File: src/rtl/id_stage.sv
// ============================================================================
// Module   : id_stage
// Purpose  : RV64I decode stage with operand forwarding, immediate generation,
//            optional load-use stall (macro ID_LOAD_USE_STALL_EN) and a
//            valid/ready output register with flush.
// Revision : 1.0 - initial release
// ============================================================================
`default_nettype none

module id_stage #(
  parameter int XLEN = 64,
  parameter int NFWD = 3
) (
  input  logic                 clk,
  input  logic                 rst,
  input  logic                 in_valid,
  output logic                 in_ready,
  input  logic [31:0]          inst_i,
  input  logic [XLEN-1:0]      pc_i,
  output logic [4:0]           rs1_addr_o,
  output logic [4:0]           rs2_addr_o,
  input  logic [XLEN-1:0]      rs1_data_i,
  input  logic [XLEN-1:0]      rs2_data_i,
  input  logic [NFWD-1:0]      fwd_wreg_i,
  input  logic [5*NFWD-1:0]    fwd_rd_addr_i,
  input  logic [XLEN*NFWD-1:0] fwd_wdata_i,
  input  logic                 ex_is_load_i,
  input  logic                 flush_i,
  output logic                 out_valid,
  input  logic                 out_ready,
  output logic [6:0]           opcode_o,
  output logic [2:0]           funct3_o,
  output logic [6:0]           funct7_o,
  output logic [4:0]           rd_addr_o,
  output logic                 wreg_o,
  output logic [XLEN-1:0]      rs1_data_o,
  output logic [XLEN-1:0]      rs2_data_o,
  output logic [XLEN-1:0]      imm_o,
  output logic [XLEN-1:0]      pc_o
);

  localparam logic [6:0] C_OP_LUI    = 7'b0110111;
  localparam logic [6:0] C_OP_AUIPC  = 7'b0010111;
  localparam logic [6:0] C_OP_JAL    = 7'b1101111;
  localparam logic [6:0] C_OP_JALR   = 7'b1100111;
  localparam logic [6:0] C_OP_BRANCH = 7'b1100011;
  localparam logic [6:0] C_OP_LOAD   = 7'b0000011;
  localparam logic [6:0] C_OP_STORE  = 7'b0100011;
  localparam logic [6:0] C_OP_IMM    = 7'b0010011;
  localparam logic [6:0] C_OP_IMM32  = 7'b0011011;
  localparam logic [6:0] C_OP_REG    = 7'b0110011;
  localparam logic [6:0] C_OP_REG32  = 7'b0111011;

  logic [6:0]      w_opcode;
  logic [4:0]      w_rd;
  logic [4:0]      w_rs1;
  logic [4:0]      w_rs2;
  logic [2:0]      w_funct3;
  logic [6:0]      w_funct7;
  logic            w_is_b;
  logic            w_is_s;
  logic            w_wreg;
  logic [XLEN-1:0] w_imm;
  logic [XLEN-1:0] w_rs1_val;
  logic [XLEN-1:0] w_rs2_val;
  logic            w_hazard;
  logic            w_advance;
  logic            w_load;

  logic            r_valid;
  logic [6:0]      r_opcode;
  logic [2:0]      r_funct3;
  logic [6:0]      r_funct7;
  logic [4:0]      r_rd;
  logic            r_wreg;
  logic [XLEN-1:0] r_rs1_data;
  logic [XLEN-1:0] r_rs2_data;
  logic [XLEN-1:0] r_imm;
  logic [XLEN-1:0] r_pc;

  assign w_opcode = inst_i[6:0];
  assign w_rd     = inst_i[11:7];
  assign w_funct3 = inst_i[14:12];
  assign w_rs1    = inst_i[19:15];
  assign w_rs2    = inst_i[24:20];
  assign w_funct7 = inst_i[31:25];

  assign rs1_addr_o = w_rs1;
  assign rs2_addr_o = w_rs2;

  assign w_is_b = (w_opcode == C_OP_BRANCH);
  assign w_is_s = (w_opcode == C_OP_STORE);
  assign w_wreg = !(w_is_b || w_is_s) && (w_rd != 5'd0);

  always_comb begin
    w_imm = '0;
    case (w_opcode)
      C_OP_IMM, C_OP_IMM32, C_OP_LOAD, C_OP_JALR:
        w_imm = {{(XLEN-12){inst_i[31]}}, inst_i[31:20]};
      C_OP_STORE:
        w_imm = {{(XLEN-12){inst_i[31]}}, inst_i[31:25], inst_i[11:7]};
      C_OP_BRANCH:
        w_imm = {{(XLEN-13){inst_i[31]}}, inst_i[31], inst_i[7], inst_i[30:25],
                 inst_i[11:8], 1'b0};
      C_OP_LUI, C_OP_AUIPC:
        w_imm = {{(XLEN-32){inst_i[31]}}, inst_i[31:12], 12'b0};
      C_OP_JAL:
        w_imm = {{(XLEN-21){inst_i[31]}}, inst_i[31], inst_i[19:12], inst_i[20],
                 inst_i[30:21], 1'b0};
      default:
        w_imm = '0;
    endcase
  end

  // Walk slots from highest to lowest index so the lowest matching slot wins.
  always_comb begin
    w_rs1_val = rs1_data_i;
    w_rs2_val = rs2_data_i;
    for (int k = NFWD - 1; k >= 0; k--) begin
      if (fwd_wreg_i[k] && (fwd_rd_addr_i[5*k +: 5] == w_rs1))
        w_rs1_val = fwd_wdata_i[XLEN*k +: XLEN];
      if (fwd_wreg_i[k] && (fwd_rd_addr_i[5*k +: 5] == w_rs2))
        w_rs2_val = fwd_wdata_i[XLEN*k +: XLEN];
    end
    if (w_rs1 == 5'd0)
      w_rs1_val = '0;
    if (w_rs2 == 5'd0)
      w_rs2_val = '0;
  end

`ifdef ID_LOAD_USE_STALL_EN
  logic       w_use_rs1;
  logic       w_use_rs2;
  logic [4:0] w_rd0;

  assign w_use_rs1 = !((w_opcode == C_OP_LUI) || (w_opcode == C_OP_AUIPC) ||
                       (w_opcode == C_OP_JAL));
  assign w_use_rs2 = (w_opcode == C_OP_REG) || (w_opcode == C_OP_REG32) ||
                     w_is_s || w_is_b;
  assign w_rd0     = fwd_rd_addr_i[4:0];
  assign w_hazard  = ex_is_load_i && fwd_wreg_i[0] && (w_rd0 != 5'd0) &&
                     ((w_use_rs1 && (w_rs1 == w_rd0)) ||
                      (w_use_rs2 && (w_rs2 == w_rd0)));
`else
  logic w_unused_ld;

  // Without the interlock the compiler schedules around load-use pairs.
  assign w_unused_ld = ex_is_load_i;
  assign w_hazard    = 1'b0;
`endif

  assign w_advance = !r_valid || out_ready;
  assign in_ready  = w_advance && !w_hazard && !flush_i;
  assign w_load    = w_advance && in_valid && !w_hazard;

  always_ff @(posedge clk or negedge rst) begin
    if (!rst) begin
      r_valid    <= 1'b0;
      r_opcode   <= '0;
      r_funct3   <= '0;
      r_funct7   <= '0;
      r_rd       <= '0;
      r_wreg     <= 1'b0;
      r_rs1_data <= '0;
      r_rs2_data <= '0;
      r_imm      <= '0;
      r_pc       <= '0;
    end else if (flush_i) begin
      r_valid <= 1'b0;
    end else if (w_load) begin
      r_valid    <= 1'b1;
      r_opcode   <= w_opcode;
      r_funct3   <= w_funct3;
      r_funct7   <= w_funct7;
      r_rd       <= w_rd;
      r_wreg     <= w_wreg;
      r_rs1_data <= w_rs1_val;
      r_rs2_data <= w_rs2_val;
      r_imm      <= w_imm;
      r_pc       <= pc_i;
    end else if (w_advance) begin
      r_valid <= 1'b0;
    end
  end

  assign out_valid  = r_valid;
  assign opcode_o   = r_opcode;
  assign funct3_o   = r_funct3;
  assign funct7_o   = r_funct7;
  assign rd_addr_o  = r_rd;
  assign wreg_o     = r_wreg;
  assign rs1_data_o = r_rs1_data;
  assign rs2_data_o = r_rs2_data;
  assign imm_o      = r_imm;
  assign pc_o       = r_pc;

endmodule

`default_nettype wire

File: config.mk
export PLATFORM = asap7
export DESIGN_NAME = id_stage
export DESIGN_NICKNAME = d
export VERILOG_FILES = /design/src/rtl/id_stage.sv
export SDC_FILE = /design/constraint.sdc
export NUM_CORES = 1
export LEC_CHECK = 0
export BUFFER_PORTS_ARGS = -buffer_cell BUFx2_ASAP7_75t_R
export CELL_PAD_IN_SITES_DETAIL_PLACEMENT = 0
export CELL_PAD_IN_SITES_GLOBAL_PLACEMENT = 1
export CORE_MARGIN = 1
export CORE_UTILIZATION = 43
export CORNER = WC
export DETAILED_ROUTE_END_ITERATION = 7
export HOLD_SLACK_MARGIN = 10.0
export MAX_ROUTING_LAYER = M5
export PLACE_DENSITY = 0.95
export SETUP_SLACK_MARGIN = 5.0
export SLEW_MARGIN = 10
export SYNTH_ARGS = -nofsm -noshare
export SYNTH_HDL_FRONTEND = slang
export SYNTH_SLANG_ARGS = --single-unit
File: constraint.sdc
# times in ps, capacitances in fF
create_clock -name clk -period 820 [get_ports clk]
set_clock_uncertainty 10 [all_clocks]
set_input_delay 123 -clock clk [delete_from_list [all_inputs] [get_ports clk]]
set_output_delay 123 -clock clk [all_outputs]
set_load 5 [all_outputs]
==> impl_metrics.toml, run 1 <==
[global_routing]
overflow = 0
track_usage_pct = 19.8
grt_pass1_vias = 22200
grt_max_degree = 97
grt_first_pass_wirelength_mm = 13.8

[final_layout]
layout_common_cells = "BUFx2 (768), INVx1 (266), DFFASRHQNx1 (248), TIEHIx1 (248), AO21x1 (241)"
multi_input_area_um2 = 128
fillers = 3141
n_antenna_cell = 0
design_area_um2 = 317
drive_above_1_share_pct = 44.3
area_growth_pct = 19.3
register_area_um2 = 94.0
fin_nets = 3247
final_common_cell = "BUFx2"

[routing]
drc = 0
totalWireLength_mm = 9.67
drtPass1Iterations = 5
drt_iter0_markers = 725
routedWlPerCell_um = 3.23
vias = 25300
ant_nets = 0
via_per_inst = 8.44

[synthesis]
synth.yosys.seq_area_share_pct = 35.4
synth_area_leaders = "DFFASRHQNx1 (35%), AO21x1 (8.0%), BUFx2 (8.0%)"
syn_area_um2 = 266
ys_warn_count = 1
synth_largest_area_cell = "DFFASRHQNx1"
syn_inst = 2098
ys_ff_latch = 248
synth_area_per_cell_um2 = 0.127
async_reset_ff_share_pct = 100
synth.top_cell.area_share_pct = 35.4
synthFlopType = "DFFASRHQNx1"
yosys.cell_types.count = 39

[placed_design]
place_congestion = 0.723
port_buffers = 729
hpwl_mm = 7.11
place_area_um2 = 310
dp_slack_ps = 178

[critical_path]
critPathMaxFanout = 46
path_class = "flop to flop"
end_kind = "flop"
startpoint_type = "flop"
required_ps = 901
critPathArrivalTime_ps = 656

[timing]
finalCritPeriodShare_pct = 70.1
setup_viol = 0
final.setup.worst_slack_ps = 245
finalMaxSlewViolations = 0
rsz0062_at_grt = "no"
tightest_slew_ps = 312
finalHoldViolCount = 0
period_minus_slack_ps = 575
fmax_mhz = 1740
fin_tns_setup_ps = 0
slew_headroom_pct = 2.61

[clock_network]
clkSlewWorstSetupHoldPaths_ps = 28
clockBufferDepth = 3
h-tree-depth = 1
numCtsBuffers = 16
cts-resized-gates = 0
clock_latency_ps = 123
cts_num_sinks = 248
cts_tree = "built"
ctsRootBufferMaster = "BUFx8"

[pwr]
ir_worst_vdd_v = 0.00132
p_leak_nw = 3380
cellPowerDensity_nw_per_um2 = 2750

[floorplanning]
num_io_pins = 731
die_width_um = 26.9
die_h_um = 26.9
dieArea_um2 = 722
std_cell_rows = 91
start_util_pct = 43.6
fp.coreArea_um2 = 609

[hold_path]
hp-class = "input port to flop"

[outcome]
status = "finished clean"

[run]
timing.max_cap.violations = 0
-- cell type report --
type | count | share of cell area, %
Timing Repair Buffer | 812 | 19.3
Tie cell | 248 | 3.42
Inverter | 266 | 3.67
Multi-Input combinational cell | 1215 | 40.2
Sequential cell | 248 | 29.6
Clock buffer | 26 | 2.07
Tap cell | 182 | 1.67
-- per-stage QoR --
step | power [mW] | utilization (%) | std cells | hold WS [ps]
global placement | 0.637 | 51.0 | 2970 | 72.2
finish | 0.873 | 52.1 | 2997 | 20.7
detailed placement | 0.640 | 51.0 | 2970 | 77.0
global route | 0.892 | 52.1 | 2997 | 17.2
floorplan | 0.559 | - | 2345 | 69.1
CTS | 0.869 | 52.1 | 2997 | 19.8
-- state kept, by name, summed over array words and instances (netlist names) --
register and count:
pc_o 64, rd_addr_o 5, wreg_o 1, rs2_data_o 64
funct3_o 3, out_valid 1, opcode_o 7, funct7_o 7
rs1_data_o 64, imm_o 32
-- path summary, 6_finish.rpt --
check                      slack, ps       start  cells past startpoint              to
setup / recovery                 245   out_valid                      6       imm_o[27]
hold / removal                    21  inst_i[14]                      2       imm_o[14]
setup reg to reg                 245   out_valid                      6       imm_o[27]
hold reg to reg                   76      wreg_o                      1          wreg_o
max in group asynchronous        548         rst                      3   rs2_data_o[7]
min in group asynchronous         21         rst                      2  rs1_data_o[38]
-- repair_timing --
| item | CTS | global route |
|---|---|---|
| hold endpoints to repair | 13 | 0 |
| setup endpoints to repair | 0 | 0 |
| setup buffers | 0 | 0 |
| hold buffers | 1 | 0 |
-- worst max-delay path: stages, from the launching register on --
cell and delay (ps):
DFFASRHQNx1 111, NOR2x1 37, OR3x1 113, BUFx5 100, BUFx5 90, AO21x1 42, OA22x2 32
-- metal layers --
| layer | up-vias | wire length (um) | GRT usage (%) |
|---|---|---|---|
| M7 | - | 0 | - |
| M1 | 8441 | - | - |
| M6 | 0 | 0 | - |
| M2 | 13100 | 2970 | 33.6 |
| M3 | 3073 | 4310 | 28.9 |
| M4 | 672 | 1570 | 5.37 |
| M5 | 0 | 826 | 7.36 |
-- synth_stat cells, types with 5 or more instances --
cell and n:
BUFx2 290, INVx1 266, DFFASRHQNx1 248, AO21x1 242, OR3x1 198, AND2x2 160
OR4x1 132, AND4x1 130, OA211x2 76, OA21x2 72, AO32x1 63, BUFx6f 61
OA31x2 61, BUFx3 11, OA22x2 11, XNOR2x2 11, XOR2x2 11, AO221x1 9
BUFx12f 6, AO22x1 5
-- report_power, final --
group          leakage (nW)  internal (mW)  switching [mW]  total (mW)
Combinational          2700          0.144           0.218       0.364
Sequential              547          0.264          0.0112       0.275
Clock                   139          0.130           0.103       0.233
-- cell families after synthesis --
kind of cell    Yosys count  share of synthesized area [%]
compound gates          550                           23.8
xor+xnor                 24                           1.46
buf+inv                 634                           16.6
flops                   248                           35.4
other cells               1                         0.0165
simple gates            641                           22.7
Power figures use the tool's default switching activity.
==> inputs of run 2 (changes only) <==
--- a/config.mk
+++ b/config.mk
@@ -9,12 +9,12 @@
 export CELL_PAD_IN_SITES_DETAIL_PLACEMENT = 0
 export CELL_PAD_IN_SITES_GLOBAL_PLACEMENT = 1
 export CORE_MARGIN = 1
-export CORE_UTILIZATION = 43
+export CORE_UTILIZATION = 36
 export CORNER = WC
 export DETAILED_ROUTE_END_ITERATION = 7
 export HOLD_SLACK_MARGIN = 10.0
 export MAX_ROUTING_LAYER = M5
-export PLACE_DENSITY = 0.95
+export PLACE_DENSITY = 0.88
 export SETUP_SLACK_MARGIN = 5.0
 export SLEW_MARGIN = 10
 export SYNTH_ARGS = -nofsm -noshare
==> constraint.sdc (replaced) <==
# times in ps, capacitances in fF
create_clock -name clk -period 490 [get_ports clk]
set_clock_uncertainty 10 [all_clocks]
set_input_delay 73.5 -clock clk [delete_from_list [all_inputs] [get_ports clk]]
set_output_delay 73.5 -clock clk [all_outputs]
set_load 5 [all_outputs]
==> impl_metrics.toml, run 2 (synthesized netlist as in run 1, its figures left out) <==
[outcome]
status = "finished clean"

[critical_path]
reg2regPathDepth = 7
crit_slowest_cell = "DFFASRHQNx1"
end_kind = "flop"
critPathMaxStageDelay_ps = 96
critPathArrivalTime_ps = 593
critPathMaxFanout = 40
reg2reg_slack_ps = 8
crit_path_start = "out_valid"
path_class = "flop to flop"
crit_path_cell_trace = "NOR2x1 > OR3x1 > BUFx6f > AND2x2 > OR4x1 > OA211x2 > BUFx2"
worstSetupEndpoint = "rs2_data_o[8]"
required_ps = 601
startpoint_type = "flop"
r2r_end = "rs2_data_o[8]"
rr_startpoint = "out_valid"

[global_routing]
overflow = 0
grt_pass1_vias = 23300
grt_first_pass_wirelength_mm = 14.6
track_usage_pct = 18.0
grt_max_degree = 86

[final_layout]
final_cells = 3470
final_common_cell = "BUFx2"
drive_above_1_share_pct = 51.3
fin_nets = 3648
area_growth_pct = 32.9
fin_util_pct = 48.3
n_antenna_cell = 0
layout_common_cells = "BUFx2 (1091), INVx1 (266), DFFASRHQNx1 (248), TIEHIx1 (248), AO21x1 (241)"

[placed_design]
port_buffers = 729
dp_slack_ps = -11.3
place_congestion = 0.721
place_inst = 3150
hpwl_mm = 7.84

[routing]
drc = 0
route.m4.wl_mm = 1.45
drt_iter0_markers = 792
via_per_inst = 7.70
m2Wirelength_mm = 3.41
ant_nets = 0
totalWireLength_mm = 10.3
routedWlPerCell_um = 2.97
wl_m3_mm = 4.71
drtPass1Iterations = 4
vias = 26700

[timing]
finalMaxSlewViolations = 0
finalHoldViolCount = 0
fin_tns_setup_ps = 0
setup_viol = 0
finalCritPeriodShare_pct = 98.3
fmax_mhz = 2080
final.setup.worst_slack_ps = 8.18
slew_headroom_pct = 43.0
period_minus_slack_ps = 482
tightest_slew_ps = 182
rsz0062_at_grt = "yes"

[clock_network]
clockBufferDepth = 3
clock_latency_ps = 128
h-tree-depth = 1
ctsRootBufferMaster = "BUFx8"
numCtsBuffers = 17
cts_num_sinks = 248
cts_tree = "built"
clkSlewWorstSetupHoldPaths_ps = 26

[pwr]
cellPowerDensity_nw_per_um2 = 4320
ir_worst_vdd_v = 0.00342
p_leak_nw = 4020
finalPower_mw = 1.53

[run]
timing.max_cap.violations = 0

[floorplanning]
dieArea_um2 = 851
die_h_um = 29.2
die_width_um = 29.2
num_io_pins = 731
fp.coreArea_um2 = 732
start_util_pct = 36.3
std_cell_rows = 100

[hold_path]
hp-class = "input port to async pin"
==> run 2: cell count changes in the layout (fill, tap and decap cells not counted), sizes merged <==
cell	before	now
BUF	838	1237
INV	266	271
==> run 2: per-layer routing <==
| layer | part of all wire (%) | global-route usage [%] |
|---|---|---|
| M2 | 33 | 31.0 |
| M3 | 46 | 26.9 |
| M4 | 14 | 4.57 |
| M5 | 7.2 | 5.50 |
| M6 | 0 | - |
| M7 | 0 | - |
==> run 2: cell type report <==
cell class                      instances  area [um^2]
Fill cell                            3742          379
Inverter                              266         11.6
Timing Repair Buffer                 1212         94.9
Sequential cell                       248         94.0
Clock inverter                          5        0.569
Clock buffer                           25         6.17
Tap cell                              251         7.32
Tie cell                              248         10.8
Multi-Input combinational cell       1215          128
==> run 2: critical path: cells and delay by family, from the launching register on <==
| kind | cells | cell delay (ps) |
|---|---|---|
| DFF | 1 | 96 |
| AOI/OAI and AO/OA | 1 | 56 |
| buffers and inverters | 2 | 80 |
| and+or+nand+nor | 4 | 206 |
==> run 2: repair_timing <==
item,in CTS,in global routing
setup buffers,0,2
hold buffers,267,21
endpoints found under the setup margin,0,62
hold endpoints to repair,262,22
==> run 2: worst min path at each step <==
| stage | depth (start not counted) | slack (ps) | from | to |
|---|---|---|---|---|
| after floorplan | 0 | 35 | rst | funct3_o[0] |
| after global placement | 1 | 73 | wreg_o | wreg_o |
| after detailed placement | 1 | 74 | wreg_o | wreg_o |
| after CTS | 3 | 10 | fwd_wdata_i[82] | rs1_data_o[18] |
| after global routing | 3 | 10 | rs2_data_i[25] | rs2_data_o[25] |
| final | 3 | 15 | rst | rs1_data_o[42] |
==> run 2: stage by stage <==
stage          hold WS, ps  area (um^2)
5_1_grt               9.90          353
2_1_floorplan         35.3          277
3_3_place_gp          72.8          325
6_report              14.9          353
3_5_place_dp          73.9          325
4_1_cts               10.0          351
==> run 2: where the power goes <==
group          internal (mW)  total, mW  switching (mW)
clock                  0.210      0.396           0.186
sequential             0.441      0.460          0.0186
combinational          0.285      0.670           0.382
==> inputs of run 3 (changes only) <==
--- a/config.mk
+++ b/config.mk
@@ -12,6 +12,7 @@
 export CORE_UTILIZATION = 36
 export CORNER = WC
 export DETAILED_ROUTE_END_ITERATION = 7
+export GPL_TIMING_DRIVEN = 0
 export HOLD_SLACK_MARGIN = 10.0
 export MAX_ROUTING_LAYER = M5
 export PLACE_DENSITY = 0.88
==> impl_metrics.toml, run 3 (synthesized netlist as in run 1, its figures left out) <==
[critical_path]
critPathArrivalTime_ps = 591
startpoint_type = "flop"
required_ps = 594
end_kind = "flop"
critPathMaxFanout = 10
path_class = "flop to flop"

[final_layout]
final_common_cell = "BUFx2"
area_growth_pct = 36.8
fin_util_pct = 49.7
layout_common_cells = "BUFx2 (1119), INVx1 (265), DFFASRHQNx1 (248), TIEHIx1 (248), AO21x1 (242)"
fin_nets = 3703
drive_above_1_share_pct = 52.1
n_antenna_cell = 0

[timing]
setup_viol = 0
fmax_mhz = 2050
final.setup.worst_slack_ps = 2.94
finalHoldViolCount = 0
finalCritPeriodShare_pct = 99.4
fin_tns_setup_ps = 0
slew_headroom_pct = 30.0
finalHoldWorstSlack_ps = 15.9
rsz0062_at_grt = "yes"
tightest_slew_ps = 224
period_minus_slack_ps = 487
finalMaxSlewViolations = 0

[placed_design]
place_congestion = 0.724
hpwl_mm = 8.56
dp_slack_ps = -136
port_buffers = 727

[pwr]
cellPowerDensity_nw_per_um2 = 4370
ir_worst_vdd_v = 0.00335
p_leak_nw = 4350

[routing]
route.m4.wl_mm = 1.55
routedWlPerCell_um = 3.14
ant_nets = 0
vias = 26700
wl_m3_mm = 4.84
drtPass1Iterations = 6
totalWireLength_mm = 11.1
drt_iter0_markers = 677
drc = 0
via_per_inst = 7.57
m2Wirelength_mm = 3.73

[clock_network]
cts_num_sinks = 248
clockBufferDepth = 3
numCtsBuffers = 18
h-tree-depth = 1
cts_tree = "built"
clock_latency_ps = 127
clkSlewWorstSetupHoldPaths_ps = 24
ctsRootBufferMaster = "BUFx8"

[hold_path]
hp-class = "input port to flop"

[outcome]
status = "finished clean"

[floorplanning]
std_cell_rows = 100
die_h_um = 29.2
die_width_um = 29.2
dieArea_um2 = 851
start_util_pct = 36.3
num_io_pins = 731
fp.coreArea_um2 = 732

[global_routing]
grt_pass1_vias = 23300
grt_max_degree = 64
track_usage_pct = 19.2
grt_first_pass_wirelength_mm = 15.2
overflow = 0

[run]
timing.max_cap.violations = 0
==> run 3: power by group <==
part / leakage [nW] / internal (mW) / switching [mW]
registers: 547 / 0.441 / 0.0185
logic: 3660 / 0.322 / 0.396
clock network: 147 / 0.216 / 0.190
==> run 3: routing by layer <==
layer	share of wire, %	up-vias	global-route usage, %
M6	0	0	-
M2	34	14100	33.3
M7	0	-	-
M1	-	9354	-
M5	8.6	0	7.37
M4	14	652	5.12
M3	44	2532	27.2
==> run 3: timing repair <==
item                                    4_1_cts  5_1_grt
gates cloned                                  0        1
setup buffers                                 8        7
hold buffers                                133       17
endpoints found under the setup margin      279      184
hold endpoints to repair                    152       17
pin swaps                                     8       43
==> run 3: area by class of cell <==
class,instances,area (um^2)
buffer,366,34.2
clock buffer,22,6.21
clock inverter,7,1.15
fill,3936,368
inverter,266,11.7
multi-input combinational,1215,130
sequential,248,94.0
tap,251,7.32
tie,248,10.8
timing repair buffer,899,68.0
timing repair inverter,1,0.0729
==> run 3: worst max-delay path, stage by stage (launching register included) <==
cell and delay [ps]:
DFFASRHQNx1 101, NOR2x1 28, OR3x2 70, BUFx6f 43, BUFx12f 33, AND2x2 34, OR4x1 59, OA211x2 59
BUFx6f 28
==> run 3: per-stage QoR <==
stage | total power [mW] | cell area (um^2) | std cells
global route | 1.63 | 364 | 3523
finish | 1.59 | 364 | 3523
global placement | 1.15 | 337 | 3323
detailed placement | 1.15 | 339 | 3330
CTS | 1.57 | 358 | 3499
floorplan | 0.934 | 277 | 2345
==> run 3: final timing paths <==
kind	start	slack, ps	cells past startpoint	end
setup / recovery	out_valid	3	8	rs2_data_o[54]
hold / removal	pc_i[43]	16	4	pc_o[43]
setup reg to reg	out_valid	3	8	rs2_data_o[54]
hold reg to reg	wreg_o	74	1	wreg_o
max in group asynchronous	rst	283	5	imm_o[1]
min in group asynchronous	rst	16	4	rs1_data_o[32]
